--- config.mk ---
export PLATFORM = ihp-sg13g2
export DESIGN_NAME = uart_mult_frame_ctrl_flat
export DESIGN_NICKNAME = d
export VERILOG_FILES = /design/src/rtl/uart_mult_frame_ctrl_pkg.sv /design/src/rtl/uart_mult_frame_ctrl_if.sv /design/src/rtl/uart_mult_frame_ctrl_shift_add_mult8.sv /design/src/rtl/uart_mult_frame_ctrl.sv /design/src/flat_wrapper.sv
export SDC_FILE = /design/constraint.sdc
export NUM_CORES = 1
export LEC_CHECK = 0
export ABC_AREA = 1
export BUFFER_PORTS_ARGS = -buffer_cell sg13g2_buf_2
export CAP_MARGIN = 5
export CELL_PAD_IN_SITES_DETAIL_PLACEMENT = 0
export CELL_PAD_IN_SITES_GLOBAL_PLACEMENT = 2
export CORE_AREA = 18 18 177 180
export DETAILED_ROUTE_END_ITERATION = 6
export DIE_AREA = 0 0 195 198
export PLACE_DENSITY = 0.77
export SETUP_SLACK_MARGIN = 0.1
export SKIP_CTS_REPAIR_TIMING = 1
export SLEW_MARGIN = 20
export SYNTH_ARGS = -nofsm -noshare
export SYNTH_HDL_FRONTEND = slang
export SYNTH_HIERARCHICAL = 1
export SYNTH_SLANG_ARGS = --single-unit
export TNS_END_PERCENT = 30
--- constraint.sdc ---
create_clock -name clk_int -period 2.05 [get_ports clk_int]
set_input_delay 0.3075 -clock clk_int [delete_from_list [all_inputs] [get_ports clk_int]]
set_output_delay 0.3075 -clock clk_int [all_outputs]
set_load 0.02 [all_outputs]
--- src/rtl/uart_mult_frame_ctrl_pkg.sv ---
// Shared state encoding and constants for the UART frame controller and its multiplier.
package uart_mult_pkg;

  localparam logic [7:0] HEADER   = 8'hA5;
  localparam logic [7:0] ERR_BYTE = 8'hEE;
  localparam int         MUL_ITER = 8;

  typedef enum logic [3:0] {
    IDLE,
    GET_A,
    GET_B,
    GET_CK,
    MUL,
    TX_HI,
    TX_HI_BUSY,
    TX_HI_DONE,
    TX_LO,
    TX_LO_BUSY,
    TX_LO_DONE
  } uart_mult_state_t;

endpackage

--- src/rtl/uart_mult_frame_ctrl_if.sv ---
// Receive/transmit byte handshake between the UART core and the frame controller.
interface uart_mult_frame_ctrl_if;

  logic [7:0] uart_received_data;
  logic       uart_rx_valid;
  logic       uart_tx_ready;
  logic [7:0] uart_transmit_data;
  logic       uart_tx_start;

  modport slave (
    input  uart_received_data,
    input  uart_rx_valid,
    input  uart_tx_ready,
    output uart_transmit_data,
    output uart_tx_start
  );

  modport master (
    output uart_received_data,
    output uart_rx_valid,
    output uart_tx_ready,
    input  uart_transmit_data,
    input  uart_tx_start
  );

endinterface

--- src/rtl/uart_mult_frame_ctrl_shift_add_mult8.sv ---
// Sequential LSB-first shift-add multiplier; loads on start, pulses done after MUL_ITER iterations.
module shift_add_mult8
  import uart_mult_pkg::*;
#(
  parameter int DATA_W = 8
) (
  input  logic                  clk,
  input  logic                  rst,
  input  logic                  start,
  input  logic [DATA_W-1:0]     a_i,
  input  logic [DATA_W-1:0]     b_i,
  output logic                  done,
  output logic [2*DATA_W-1:0]   result_o
);

  localparam logic [3:0] LAST = 4'(MUL_ITER - 1);

  logic [2*DATA_W-1:0] mcand_q;
  logic [2*DATA_W-1:0] acc_q;
  logic [DATA_W-1:0]   mplier_q;
  logic [3:0]          cnt_q;
  logic                run_q;
  logic                done_q;

  always_ff @(posedge clk or posedge rst) begin
    if (rst) begin
      mcand_q  <= '0;
      acc_q    <= '0;
      mplier_q <= '0;
      cnt_q    <= '0;
      run_q    <= 1'b0;
      done_q   <= 1'b0;
    end else begin
      done_q <= 1'b0;
      if (start) begin
        mcand_q  <= {{DATA_W{1'b0}}, a_i};
        mplier_q <= b_i;
        acc_q    <= '0;
        cnt_q    <= '0;
        run_q    <= 1'b1;
      end else if (run_q) begin
        if (mplier_q[0]) acc_q <= acc_q + mcand_q;
        mcand_q  <= mcand_q << 1;
        mplier_q <= mplier_q >> 1;
        cnt_q    <= cnt_q + 4'd1;
        if (cnt_q == LAST) begin
          run_q  <= 1'b0;
          done_q <= 1'b1;
        end
      end
    end
  end

  assign done     = done_q;
  assign result_o = acc_q;

endmodule

--- src/rtl/uart_mult_frame_ctrl.sv ---
// Frame controller: HEADER,A,B[,CK] in -> A*B out as hi/lo bytes. Optional checksum via UART_MULT_CHECKSUM_EN.
module uart_mult_frame_ctrl
  import uart_mult_pkg::*;
(
  input  logic                    clk_int,
  input  logic                    uart_reset,
  uart_mult_frame_ctrl_if.slave   bus,
  output logic [15:0]             product,
  output logic                    product_valid,
  output logic                    busy,
  output logic                    frame_err
);

  uart_mult_state_t state_q, state_d;
  logic [7:0]  a_q, a_d, b_q, b_d;
  logic [15:0] product_q, product_d;
  logic        pv_q, pv_d;
  logic        fe_q, fe_d;
  logic        err_q, err_d;
  logic        tx_start_q, tx_start_d;
  logic [7:0]  tx_data_q, tx_data_d;
  logic        mul_start, mul_done;
  logic [7:0]  mul_b;
  logic [15:0] mul_result;

  // Without a checksum the multiplier starts on the edge sampling B, before b_q is written.
  assign mul_b = (state_q == GET_B) ? bus.uart_received_data : b_q;

  shift_add_mult8 #(.DATA_W(8)) u_mult (
    .clk      (clk_int),
    .rst      (uart_reset),
    .start    (mul_start),
    .a_i      (a_q),
    .b_i      (mul_b),
    .done     (mul_done),
    .result_o (mul_result)
  );

  always_ff @(posedge clk_int or posedge uart_reset) begin
    if (uart_reset) begin
      state_q    <= IDLE;
      a_q        <= '0;
      b_q        <= '0;
      product_q  <= '0;
      pv_q       <= 1'b0;
      fe_q       <= 1'b0;
      err_q      <= 1'b0;
      tx_start_q <= 1'b0;
      tx_data_q  <= '0;
    end else begin
      state_q    <= state_d;
      a_q        <= a_d;
      b_q        <= b_d;
      product_q  <= product_d;
      pv_q       <= pv_d;
      fe_q       <= fe_d;
      err_q      <= err_d;
      tx_start_q <= tx_start_d;
      tx_data_q  <= tx_data_d;
    end
  end

  always_comb begin
    state_d    = state_q;
    a_d        = a_q;
    b_d        = b_q;
    product_d  = product_q;
    pv_d       = 1'b0;
    fe_d       = 1'b0;
    err_d      = err_q;
    tx_start_d = 1'b0;
    tx_data_d  = tx_data_q;
    mul_start  = 1'b0;

    case (state_q)
      IDLE: if (bus.uart_rx_valid && bus.uart_received_data == HEADER) begin
        state_d = GET_A;
        err_d   = 1'b0;
      end
      GET_A: if (bus.uart_rx_valid) begin
        a_d     = bus.uart_received_data;
        state_d = GET_B;
      end
      GET_B: if (bus.uart_rx_valid) begin
        b_d = bus.uart_received_data;
`ifdef UART_MULT_CHECKSUM_EN
        state_d = GET_CK;
`else
        state_d   = MUL;
        mul_start = 1'b1;
`endif
      end
      GET_CK: begin
`ifdef UART_MULT_CHECKSUM_EN
        if (bus.uart_rx_valid) begin
          if (bus.uart_received_data == (a_q ^ b_q)) begin
            state_d   = MUL;
            mul_start = 1'b1;
          end else begin
            fe_d    = 1'b1;
            err_d   = 1'b1;
            state_d = TX_LO;
          end
        end
`else
        state_d = IDLE;
`endif
      end
      MUL: if (mul_done) begin
        product_d = mul_result;
        pv_d      = 1'b1;
        state_d   = TX_HI;
      end
      TX_HI:      if (tx_start_q)          state_d = TX_HI_BUSY;
      TX_HI_BUSY: if (!bus.uart_tx_ready)  state_d = TX_HI_DONE;
      TX_HI_DONE: if (bus.uart_tx_ready)   state_d = TX_LO;
      TX_LO:      if (tx_start_q)          state_d = TX_LO_BUSY;
      TX_LO_BUSY: if (!bus.uart_tx_ready)  state_d = TX_LO_DONE;
      TX_LO_DONE: if (bus.uart_tx_ready)   state_d = IDLE;
      default:                             state_d = IDLE;
    endcase

    // Start is registered from the edge entering (or waiting in) a TX state, so it lands in that state's cycle.
    if (!tx_start_q && bus.uart_tx_ready && (state_d == TX_HI || state_d == TX_LO)) begin
      tx_start_d = 1'b1;
      if (state_d == TX_HI)
        tx_data_d = product_d[15:8];
      else
        tx_data_d = err_d ? ERR_BYTE : product_d[7:0];
    end
  end

  assign bus.uart_transmit_data = tx_data_q;
  assign bus.uart_tx_start      = tx_start_q;
  assign product                = product_q;
  assign product_valid          = pv_q;
  assign busy                   = (state_q != IDLE);
  assign frame_err              = fe_q;

endmodule

--- src/flat_wrapper.sv ---
// flat-port wrapper written by rule: the top's interface ports become plain ports
module uart_mult_frame_ctrl_flat import uart_mult_pkg::*;
  (clk_int, uart_reset, product, product_valid, busy, frame_err, bus_uart_received_data, bus_uart_rx_valid, bus_uart_tx_ready, bus_uart_transmit_data, bus_uart_tx_start);
  uart_mult_frame_ctrl_if bus_i ();
  input  logic clk_int;
  input  logic uart_reset;
  output logic [15:0] product;
  output logic product_valid;
  output logic busy;
  output logic frame_err;
  input wire logic [$bits(bus_i.uart_received_data)-1:0] bus_uart_received_data;
  input wire logic [$bits(bus_i.uart_rx_valid)-1:0] bus_uart_rx_valid;
  input wire logic [$bits(bus_i.uart_tx_ready)-1:0] bus_uart_tx_ready;
  output wire logic [$bits(bus_i.uart_transmit_data)-1:0] bus_uart_transmit_data;
  output wire logic [$bits(bus_i.uart_tx_start)-1:0] bus_uart_tx_start;
  assign bus_i.uart_received_data = bus_uart_received_data;
  assign bus_i.uart_rx_valid = bus_uart_rx_valid;
  assign bus_i.uart_tx_ready = bus_uart_tx_ready;
  assign bus_uart_transmit_data = bus_i.uart_transmit_data;
  assign bus_uart_tx_start = bus_i.uart_tx_start;
  uart_mult_frame_ctrl u_core (.clk_int(clk_int), .uart_reset(uart_reset), .bus(bus_i), .product(product), .product_valid(product_valid), .busy(busy), .frame_err(frame_err));
endmodule
# == Word-level counts from Yosys, hierarchy flattened ==
# Index checks and enable logic that the tools add are counted.
# totals
mem_count,0
regBits,93
mem_bits_ro,0
in_bits,12
out_inout_bits,28
word_cells,79
latch_bits,0
ramBits,0
# op_classes
reduce_logical,12
div,0
n_mul,0
shifts,0
order_cmp,0
bitwise_logic,0
mux,38
n_addsub,2
n_eq_ne,13
# ops
op,n
16-bit two-way mux,7
4-bit two-way mux,12
8-bit two-way mux,5
4-bit case mux with 10 select lines,1
"4-bit by 3-bit == test with 1-bit output, second input constant",6
16-bit adder,1
"4-bit == test, second input constant",4
1-bit two-way mux,13
"8-bit == test, second input constant",1
2-bit AND reduction,3
"4-bit by 1-bit adder with 4-bit output, second input constant",1
"4-bit by 1-bit == test with 1-bit output, second input constant",1
"4-bit by 2-bit == test with 1-bit output, second input constant",1
4-bit logical NOT,1
2-bit nonzero test,2
4-bit nonzero test,1
1-bit logical AND,3
1-bit logical NOT,1
1-bit logical OR,1

# == Longest topological paths before layout ==
# Gate-level depths: netlist of run 1.
# logic_depth
ltp_word,8
mapped_depth,22
mapped_depth_nobuf,22

# == Hierarchy ==
# The synthesis of run 1 kept the hierarchy.
# modules_own_cells
module,area_each_um2,seq_area_each_um2,cells_per_inst,n_inst
shift_add_mult8,4472.1,2253.5,321,1
uart_mult_frame_ctrl,4223.9,2302.5,282,1

# == Least setup slack after synthesis of run 1 ==
# OpenSTA, ideal clock, no wires.
# synth_timing
path_kind,register to register
start,register u_core.u_mult.mcand_q[0]
end,register u_core.u_mult.acc_q[14] (netlist: u_core/u_mult/result_o[14])
required_time_ps,1932
setup_ps,118
arrival_time_ps,1461
path_slack_ps,470
n_path_buf,0
synth_period_minus_slack_ps,1580
path_stages_with_launch,21
cell_sequence,dfrbpq_1 nand2_2 o21ai_1 nand2_2 nand2_2 nand2_2 nand2_2 nand2_2 nand2b_2 nand3b_1 nand2_2 nand3_1 nand2_2 nand3_1 nand2_2 nand3_1 nand2_2 nand2_2 nand2b_2 nand3_1 nand2_1
# synth_between
elab_chain_len,4
# synth_lines
item,line_no,text
"start, declared",uart_mult_frame_ctrl_shift_add_mult8.sv:18,logic [2*DATA_W-1:0] mcand_q;
"start signal, assigned",uart_mult_frame_ctrl_shift_add_mult8.sv:36,"mcand_q <= {{DATA_W{1'b0}}, a_i};"
"start signal, assigned",uart_mult_frame_ctrl_shift_add_mult8.sv:43,mcand_q <= mcand_q << 1;
16-bit adder,uart_mult_frame_ctrl_shift_add_mult8.sv:42,if (mplier_q[0]) acc_q <= acc_q + mcand_q;
16-bit two-way mux,uart_mult_frame_ctrl_shift_add_mult8.sv:42,
16-bit two-way mux,uart_mult_frame_ctrl_shift_add_mult8.sv:41,end else if (run_q) begin
16-bit two-way mux,uart_mult_frame_ctrl_shift_add_mult8.sv:35,if (start) begin
"end signal, assigned",uart_mult_frame_ctrl_shift_add_mult8.sv:42,
"end, declared",uart_mult_frame_ctrl_shift_add_mult8.sv:19,logic [2*DATA_W-1:0] acc_q;
# No other way between the ends. The select of a mux whose other input is x is not followed.
# A chain may end at the register's enable or synchronous reset.

# == Final worst setup path of run 1 ==
# layout_timing
start,register u_core.u_mult.mcand_q[0]
end,register u_core.u_mult.acc_q[15] (netlist: u_core/u_mult/result_o[15])
# Same word-level chain as after synthesis.

==> results of run 1 <==
-- power groups by stage --
stage | Sequential, mW | Combinational [mW] | Clock, mW
floorplan | 3.42 | 1.08 | 0
global placement | 3.47 | 1.43 | 0
detailed placement | 3.48 | 1.44 | 0
CTS | 3.46 | 1.45 | 1.76
global route | 3.50 | 1.67 | 1.83
finish | 3.45 | 1.45 | 1.72
-- tightest hold or removal path, stage by stage --
cell     delay [ns]
buf_2          0.06
inv_1          0.06
o21ai_1        0.07
-- state kept, by name (all words and copies together) (netlist names), 8 cells and up --
name	count
u_core/u_mult/result_o	16
u_core/a_q	8
u_core/product	16
u_core/bus.uart_transmit_data	8
u_core/b_q	8
u_core/u_mult/mplier_q	8
u_core/u_mult/mcand_q	16
-- synth_stat cells, drive strengths merged --
cell / n / area share, %
a21o: 2 / 0.29
a21oi: 16 / 1.7
a221oi: 1 / 0.17
a22oi: 10 / 1.2
and2: 1 / 0.10
and3: 1 / 0.15
buf: 17 / 1.8
dfrbpq: 93 / 52
inv: 82 / 5.2
mux2: 8 / 1.7
nand2: 172 / 15
nand2b: 3 / 0.44
nand3: 30 / 3.1
nand3b: 3 / 0.44
nor2: 61 / 5.2
nor2b: 18 / 2.0
nor3: 14 / 1.5
o21ai: 65 / 6.8
tielo: 1 / 0.083
xnor2: 1 / 0.17
xor2: 4 / 0.67
-- path summary, 6_finish.rpt --
check | slack (ns) | end | cells after the start | from
setup reg to reg | 0.29 | u_core/u_mult/result_o[15] | 22 | u_core/u_mult/mcand_q[0]
min in group asynchronous | 0.32 | u_core/b_q[3] | 2 | uart_reset
hold / removal | 0.23 | u_core/b_q[2] | 3 | bus_uart_received_data[2]
hold reg to reg | 0.28 | u_core/bus.uart_transmit_data[7] | 2 | u_core/bus.uart_transmit_data[7]
setup / recovery | 0.29 | u_core/u_mult/result_o[15] | 22 | u_core/u_mult/mcand_q[0]
max in group asynchronous | 1.19 | u_core/a_q[6] | 4 | uart_reset
-- kinds of logic after synthesis --
logic type	after synthesis	share of synthesized area, %
AO/OA/AOI/OAI	94	10.2
multiplexers	8	1.67
XOR/XNOR	5	0.835
buffers and inverters	99	6.99
AND/OR/NAND/NOR	303	27.9
flip-flops	93	52.4
other	1	0.0835
-- through the flow --
step           area, sq um  power [mW]
3_3_place_gp          9160        4.91
6_report              9950        6.62
5_1_grt               9950        7.00
4_1_cts               9930        6.67
3_5_place_dp          9160        4.92
2_1_floorplan         8700        4.51
-- layer usage --
| layer | vias up | global-route usage [%] | share of wire [%] |
|---|---|---|---|
| Metal3 | 73 | 9.49 | 43 |
| Metal4 | 0 | 0 | 3.3 |
| Metal5 | - | 0 | 0 |
| Metal2 | 1801 | 15.4 | 53 |
| Metal1 | 2144 | - | - |
-- cell type report --
type                            instances  area [sq um]
Timing Repair Buffer                   78           639
Fill cell                            1630         15200
Multi-Input combinational cell        410          3530
Inverter                               82           452
Tie cell                                1          7.26
Sequential cell                        93          4560
Clock inverter                          3          16.3
Clock buffer                           17           749
==> flow_metrics.env, run 1 <==
export IMPL_ys_types=29
export IMPL_grt_pass1_vias=4148
export IMPL_final_common_cell="nand2_1"
export IMPL_die_x_um=195
export IMPL_cp_cell_sequence="nand2_2 -> o21ai_1 -> nand2_2 -> nand2_2 -> nand2_2 -> nand2_2 -> nand2_2 -> nand2_1 -> nand2_1 -> nand2_1 -> nand3_1 -> nand2_2 -> nand3_1 -> nand2_1 -> nand2_1 -> nand2_1 -> nand2_2 -> nand2_1 -> nand2_1 -> nand2_1 -> nand3_1 -> nand2_1"
export IMPL_finalHoldViolCount=0
export IMPL_cp_arrival_ns=1.94
export IMPL_gp_congestion=0.484
export IMPL_gr_total_overflow=0
export IMPL_yosys_warnings=5
export IMPL_finalSetupViolations=0
export IMPL_pre_cts_ws_ns=0.254
export IMPL_max_clock_freq_mhz=567
export IMPL_fin_skew_ns=0.00648
export IMPL_die_h_um=198
export IMPL_hold_path_class="in2reg"
export IMPL_insertion_delay_ns=0.30
export IMPL_start_util_pct=34.6
export IMPL_max_slew_margin_pct=85.2
export IMPL_cp_end_kind="flop"
export IMPL_wirelength_metal2_mm=8.87
export IMPL_dp_hpwl_mm=13.1
export IMPL_die_area_sq_mm=0.0386
export IMPL_cts_sinks=93
export IMPL_routed_wl_metal3_mm=7.20
export IMPL_syn_area_sq_mm=0.00870
export IMPL_finalHoldWorstSlack_ns=0.234
export IMPL_remaining_drc_errors=0
export IMPL_tightest_slew_ns=0.371
export IMPL_syn_area_per_cell_sq_um=14.4
export IMPL_syn_to_final_growth_pct=14.4
export IMPL_drt_wl_total_mm=16.6
export IMPL_cts_tree="built"
export IMPL_netSwitchingFraction_pct=25.4
export IMPL_routedWlPerCell_um=24.3
export IMPL_antenna_found_initial=0
export IMPL_power_frac_seq_pct=52.1
export IMPL_dr_pass1_iters=6
export IMPL_path_delay_family="simple AND/OR/NAND/NOR gates"
export IMPL_cap_violations=0
export IMPL_worst_path_most_repeated_cell="nand2_1"
export IMPL_via_per_inst=5.87
export IMPL_violations="fanout limit"
export IMPL_root_buffer="buf_8"
export IMPL_nets=695
export IMPL_htree_levels=4
export IMPL_timing_final_crit_period_ns=1.76
export IMPL_dp_cells=662
export IMPL_grtUsageTotal_pct=6.05
export IMPL_cts_buffers=17
export IMPL_cts_buffer_depth=2
export IMPL_portBuffers=38
export IMPL_num_antenna_cells=0
export IMPL_fin_crit_sh_pct=86.0
export IMPL_drv_fanout=1
export IMPL_row_count=42
export IMPL_mostFrequentLayoutCells="156 x nand2_1, 91 x dfrbpq_1, 84 x inv_1, 65 x o21ai_1, 58 x nor2_1"
export IMPL_setup_ws_ns=0.288
export IMPL_drv_slew=0
export IMPL_pwr_share_clk_pct=26.0
export IMPL_outcome="finished with violations"
export IMPL_tns_ns=0
export IMPL_irDropWorstVdd_uv=26300
export IMPL_num_vias=4018
export IMPL_rsz0062_at_grt="false"
export IMPL_metal4_length_um=556
export IMPL_combPwrFrac_pct=21.8
export IMPL_synth_seq_area_share_pct=52.4
export IMPL_syn_num_nets=615
export IMPL_io_pins=40
export IMPL_intPower_mw=4.94
export IMPL_crit_type="reg2reg"
export IMPL_path_max_fanout=4
export IMPL_p_switching_mw=1.68
export IMPL_cellLeakagePower_nw=992
export IMPL_critPathSlowestCell="dfrbpq_2"
export IMPL_grt_pass1_wl_mm=26.8
export IMPL_required_ns=2.23
export IMPL_ys_ff_latch=93
export IMPL_critPathBufInv=0
export IMPL_drive_gt1_share_pct=12.1
export IMPL_grt_max_degree=17
export IMPL_core_sq_mm=0.0251
export IMPL_final_core_util_pct=39.6
export IMPL_p_per_area_mw_per_mm2=666
export IMPL_drtIter0Drc=182
export IMPL_synth_cells=603
export IMPL_critPathLaunchType="flop"
export IMPL_slowest_delay_ns=0.20
export IMPL_tap_cells=0
export IMPL_finalNonFillerCells=684
export IMPL_ant_nets=0
export IMPL_path_clk_slew_ns=0.03
(Power assumes the default switching activity.)
==> inputs of run 2 (changes only) <==
- MAX_ROUTING_LAYER: default -> Metal4
==> run 2 against run 1 <==
Compared with the run above:
- the run still ends with fanout limit unresolved
- register-to-register slack got worse by 0.02 ns
- sequential power about the same
- sequential share of layout area about the same
- routed wire length decreased by 0.28%
- non-clock buffer count unchanged
- critical path depth unchanged
- sequential cell count unchanged
- largest cell class unchanged
==> flow_metrics.env, run 2 (same netlist as run 1, synthesis figures left out) <==
export IMPL_syn_to_final_growth_pct=14.5
export IMPL_path_clk_slew_ns=0.03
export IMPL_fill_cells=1631
export IMPL_r2r_cells=22
export IMPL_insertion_delay_ns=0.30
export IMPL_io_pins=40
export IMPL_root_buffer="buf_8"
export IMPL_crit_type="reg2reg"
export IMPL_r2r_slack_ns=0.27
export IMPL_timing_rr_end="u_core/u_mult/result_o[15]"
export IMPL_finalHoldWorstSlack_ns=0.236
export IMPL_tns_ns=0
export IMPL_final_area_sq_mm=0.00995
export IMPL_seq_area_sq_mm=0.00456
export IMPL_critPathSlowestCell="dfrbpq_1"
export IMPL_rsz0062_at_grt="false"
export IMPL_violations="fanout limit"
export IMPL_max_slew_margin_pct=85.0
export IMPL_drtIter0Drc=195
export IMPL_post_dp_cell_area_sq_mm=0.00916
export IMPL_drt_wl_total_mm=16.6
export IMPL_cts_buffers=17
export IMPL_grtUsageTotal_pct=8.42
export IMPL_multi_input_area_sq_mm=0.00353
export IMPL_fin_crit_sh_pct=86.9
export IMPL_routedWlPerCell_um=24.2
export IMPL_worst_path_most_repeated_cell="nand2_1"
export IMPL_core_sq_mm=0.0251
export IMPL_via_per_inst=5.90
export IMPL_path_max_fanout=4
export IMPL_reg2reg_from="u_core/u_mult/result_o[0]"
export IMPL_dr_pass1_iters=4
export IMPL_finalPower_mw=6.62
export IMPL_gp_congestion=0.596
export IMPL_grt_pass1_vias=4176
export IMPL_cts_tree="built"
export IMPL_crit_start="u_core/u_mult/result_o[0]"
export IMPL_grt_use_metal4_pct=0
export IMPL_outcome="finished with violations"
export IMPL_ant_nets=0
export IMPL_gr_total_overflow=0
export IMPL_cellLeakagePower_nw=992
export IMPL_cts_sinks=93
export IMPL_p_per_area_mw_per_mm2=665
export IMPL_tap_cells=0
export IMPL_required_ns=2.23
export IMPL_drv_fanout=1
export IMPL_irDropWorstVdd_uv=26300
export IMPL_max_clock_freq_mhz=561
export IMPL_critPathLaunchType="flop"
export IMPL_cp_cell_sequence="nand2_2 -> o21ai_1 -> nand2_2 -> nand2_2 -> nand2_2 -> nand2_2 -> nand2_2 -> nand2_1 -> nand2_1 -> nand2_1 -> nand3_1 -> nand2_2 -> nand3_1 -> nand2_1 -> nand2_1 -> nand2_1 -> nand2_2 -> nand2_1 -> nand2_1 -> nand2_1 -> nand3_1 -> nand2_1"
export IMPL_antenna_found_initial=0
export IMPL_grt_use_metal3_pct=9.46
export IMPL_finalHoldViolCount=0
export IMPL_drv_slew=0
export IMPL_cts_buffer_depth=2
export IMPL_grt_pass1_wl_mm=26.8
export IMPL_drive_gt1_share_pct=12.3
export IMPL_grt_busiest_layer="Metal2"
export IMPL_tightest_slew_ns=0.375
export IMPL_cp_endpoint="u_core/u_mult/result_o[15]"
export IMPL_dp_hpwl_mm=13.1
export IMPL_nets=695
export IMPL_slowest_delay_ns=0.20
export IMPL_htree_levels=4
export IMPL_die_x_um=195
export IMPL_num_antenna_cells=0
export IMPL_finalSetupViolations=0
export IMPL_fin_skew_ns=0.00366
export IMPL_remaining_drc_errors=0
export IMPL_start_util_pct=34.6
export IMPL_use_metal2_pct=15.5
export IMPL_mostFrequentLayoutCells="156 x nand2_1, 90 x dfrbpq_1, 84 x inv_1, 65 x o21ai_1, 58 x nor2_1"
export IMPL_final_common_cell="nand2_1"
export IMPL_row_count=42
export IMPL_num_vias=4037
export IMPL_cap_violations=0
export IMPL_grt_max_degree=17
export IMPL_timing_final_crit_period_ns=1.78
export IMPL_die_h_um=198
export IMPL_hold_path_class="in2reg"
export IMPL_portBuffers=38
export IMPL_cp_end_kind="flop"
export IMPL_cp_arrival_ns=1.96
export IMPL_die_area_sq_mm=0.0386
[run 2: changes by cell type in the layout (fill, tap and decap cells not counted)]
cell | previous run | this run
dfrbpq_2 | 2 | 3
dfrbpq_1 | 91 | 90
[run 2: layout make-up]
class / count / area share (%)
clock buffers: 17 / 7.53
tie cells: 1 / 0.0729
clock inverters: 3 / 0.164
flip-flops and latches: 93 / 45.8
multi-input cells: 410 / 35.5
inverters: 82 / 4.54
repair buffers: 78 / 6.42
[run 2: how the worst min path moves through the flow]
stage / from / to / slack, ns / cells past startpoint
after floorplan: u_core/u_mult/cnt_q[3] / u_core/u_mult/cnt_q[3] / 0.26 / 1
after global placement: u_core/u_mult/cnt_q[3] / u_core/u_mult/cnt_q[3] / 0.27 / 1
after detailed placement: u_core/bus.uart_transmit_data[7] / u_core/bus.uart_transmit_data[7] / 0.28 / 2
after CTS: bus_uart_received_data[2] / u_core/b_q[2] / 0.22 / 3
after global routing: bus_uart_received_data[2] / u_core/b_q[2] / 0.21 / 3
final: bus_uart_received_data[2] / u_core/b_q[2] / 0.24 / 3
[run 2: metrics by stage]
stage	util [%]	instances	setup slack, ns
after floorplan	-	603	0.470
after global placement	36.4	662	0.297
after detailed placement	36.4	662	0.254
after CTS	39.5	682	0.233
after global routing	39.6	684	0.0916
final	39.6	684	0.268
[run 2: worst max-delay path: cells and delay by family (launching register included)]
kind / cells / cell delay [ns]
AOI/OAI and AO/OA: 1 / 0.15
and+or+nand+nor: 21 / 1.31
DFF: 1 / 0.20
[run 2: power by group]
group / switching (mW) / internal, mW
Sequential: 0.251 / 3.20
Combinational: 0.878 / 0.568
Clock: 0.549 / 1.17
[run 2: layer usage]
metal / wire (um) / part of all wire (%)
Metal2: 8840 / 53
Metal3: 7210 / 43
Metal4: 531 / 3.2
Metal5: 0 / 0
==> inputs of run 3 (changes only) <==
- CAP_MARGIN: 5 -> 20
- SETUP_SLACK_MARGIN: 0.1 -> 0.5
- SLEW_MARGIN: 20 -> default
==> run 3 against run 2 <==
Compared with the run above:
- highest routed layer unchanged
- critical path depth decreased by 2
- global-route usage decreased by 0.28 points
- register-to-register slack improved by 0.07 ns
- first-iteration DRC count decreased by 25%
- largest cell class unchanged
- largest power group unchanged
- power increased by 2.5%
- non-clock buffer count increased by 21
- sequential share of layout area decreased by 1.3 points
- worst setup slack improved by 0.072 ns
- the run still ends with fanout limit unresolved
==> flow_metrics.env, run 3 (same netlist as run 1, synthesis figures left out) <==
export IMPL_power_frac_seq_pct=50.8
export IMPL_path_clk_slew_ns=0.03
export IMPL_gp_congestion=0.589
export IMPL_path_max_fanout=3
export IMPL_remaining_drc_errors=0
export IMPL_num_antenna_cells=0
export IMPL_fill_cells=1606
export IMPL_syn_to_final_growth_pct=17.9
export IMPL_cp_end_kind="flop"
export IMPL_cts_tree="built"
export IMPL_drv_fanout=1
export IMPL_path_delay_family="simple AND/OR/NAND/NOR gates"
export IMPL_htree_levels=4
export IMPL_cp_cell_sequence="nand2_2 -> o21ai_1 -> nand2_2 -> nand2_2 -> nand2_2 -> nand2_2 -> nand2_2 -> nand2b_2 -> nand3b_1 -> nand2_2 -> nand3_1 -> nand2_2 -> nand3_1 -> nand2_2 -> nand3_1 -> nand2_2 -> nand2_2 -> nand2b_2 -> nand3_1 -> nand2_1"
export IMPL_finalHoldViolCount=0
export IMPL_r2r_slack_ns=0.34
export IMPL_max_clock_freq_mhz=585
export IMPL_timing_rr_end="u_core/u_mult/result_o[14]"
export IMPL_p_per_area_mw_per_mm2=662
export IMPL_timing_final_crit_period_ns=1.71
export IMPL_setup_ws_ns=0.340
export IMPL_tns_ns=0
export IMPL_die_area_sq_mm=0.0386
export IMPL_row_count=42
export IMPL_tightest_slew_ns=0.259
export IMPL_intPower_mw=5.07
export IMPL_cellLeakagePower_nw=979
export IMPL_core_sq_mm=0.0251
export IMPL_drt_wl_total_mm=16.4
export IMPL_pwr_share_clk_pct=26.6
export IMPL_cts_sinks=93
export IMPL_p_switching_mw=1.72
export IMPL_cap_violations=0
export IMPL_nets=716
export IMPL_dr_pass1_iters=4
export IMPL_outcome="finished with violations"
export IMPL_irDropWorstVdd_uv=18100
export IMPL_via_per_inst=5.72
export IMPL_reg2reg_from="u_core/u_mult/mcand_q[0]"
export IMPL_drv_slew=0
export IMPL_hold_path_class="in2reg"
export IMPL_root_buffer="buf_8"
export IMPL_insertion_delay_ns=0.30
export IMPL_crit_start="u_core/u_mult/mcand_q[0]"
export IMPL_routedWlPerCell_um=22.8
export IMPL_critPathBufInv=0
export IMPL_grt_max_degree=17
export IMPL_max_slew_margin_pct=89.7
export IMPL_die_h_um=198
export IMPL_crit_cells=20
export IMPL_num_vias=4098
export IMPL_dp_hpwl_mm=12.7
export IMPL_critPathLaunchType="flop"
export IMPL_cts_buffer_depth=2
export IMPL_slowest_delay_ns=0.19
export IMPL_seq_area_sq_mm=0.00456
export IMPL_crit_type="reg2reg"
export IMPL_multi_input_area_sq_mm=0.00358
export IMPL_cts_buffers=17
export IMPL_portBuffers=38
export IMPL_rsz0062_at_grt="true"
export IMPL_drtIter0Drc=147
export IMPL_violations="fanout limit"
export IMPL_finalPower_mw=6.79
export IMPL_cp_arrival_ns=1.89
export IMPL_netSwitchingFraction_pct=25.4
export IMPL_antenna_found_initial=0
export IMPL_critPathSlowestCell="dfrbpq_2"
export IMPL_fin_skew_ns=0.00418
export IMPL_required_ns=2.23
export IMPL_fin_crit_sh_pct=83.4
export IMPL_worst_path_most_repeated_cell="nand2_2"
export IMPL_io_pins=40
export IMPL_mostFrequentLayoutCells="147 x nand2_1, 89 x dfrbpq_1, 81 x inv_1, 69 x buf_1, 65 x o21ai_1"
export IMPL_drive_gt1_share_pct=14.4
export IMPL_gr_total_overflow=0
export IMPL_pre_cts_ws_ns=0.279
export IMPL_die_x_um=195
export IMPL_tap_cells=0
export IMPL_post_dp_cell_area_sq_mm=0.00918
export IMPL_grtUsageTotal_pct=8.14
export IMPL_grt_pass1_vias=4203
export IMPL_start_util_pct=34.6
export IMPL_cp_endpoint="u_core/u_mult/result_o[14]"
export IMPL_final_area_sq_mm=0.0103
export IMPL_final_common_cell="nand2_1"
export IMPL_ant_nets=0
export IMPL_finalSetupViolations=0
export IMPL_r2r_cells=20
export IMPL_combPwrFrac_pct=22.6
export IMPL_grt_pass1_wl_mm=26.4
## run 3: stage by stage
| stage | instances | hold slack, ns | utilization [%] |
|---|---|---|---|
| 2_1_floorplan | 603 | 0.262 | - |
| 3_3_place_gp | 664 | 0.274 | 36.5 |
| 3_5_place_dp | 664 | 0.279 | 36.5 |
| 4_1_cts | 696 | 0.228 | 39.9 |
| 5_1_grt | 717 | 0.238 | 40.8 |
| 6_report | 717 | 0.241 | 40.8 |
## run 3: worst min-delay path: cells and delay by family
kind            cells  cell delay, ns
buf+inv             2            0.12
compound gates      1            0.07
## run 3: area by class of cell
class	instances	share of cell area (%)
inverter	82	4.46
multi-input combinational	410	34.9
sequential	93	44.5
tie	1	0.0708
clock buffer	29	8.15
timing repair buffer	99	7.80
clock inverter	3	0.159
## run 3: how the worst min path moves through the flow
stage | from | end | slack (ns) | cells past startpoint
after global placement | u_core/u_mult/cnt_q[3] | u_core/u_mult/cnt_q[3] | 0.27 | 1
after floorplan | u_core/u_mult/cnt_q[3] | u_core/u_mult/cnt_q[3] | 0.26 | 1
after detailed placement | u_core/bus.uart_transmit_data[3] | u_core/bus.uart_transmit_data[3] | 0.28 | 2
final | bus_uart_received_data[2] | u_core/a_q[2] | 0.24 | 3
after global routing | bus_uart_received_data[0] | u_core/b_q[0] | 0.24 | 3
after CTS | bus_uart_received_data[6] | u_core/a_q[6] | 0.23 | 3
## run 3: per-layer routing
| layer | wire [um] | share of wire [%] | vias up | global-route usage (%) |
|---|---|---|---|---|
| Metal1 | - | - | 2193 | - |
| Metal2 | 9110 | 56 | 1869 | 15.0 |
| Metal3 | 7130 | 44 | 36 | 9.12 |
| Metal4 | 132 | 0.81 | 0 | 0 |
| Metal5 | 0 | 0 | - | - |
## run 3: power groups by stage
stage / logic [mW] / clock network, mW / registers (mW)
detailed placement: 1.43 / 0 / 3.48
global placement: 1.42 / 0 / 3.46
finish: 1.53 / 1.81 / 3.45
CTS: 1.44 / 1.84 / 3.46
floorplan: 1.08 / 0 / 3.42
global route: 1.74 / 1.91 / 3.50
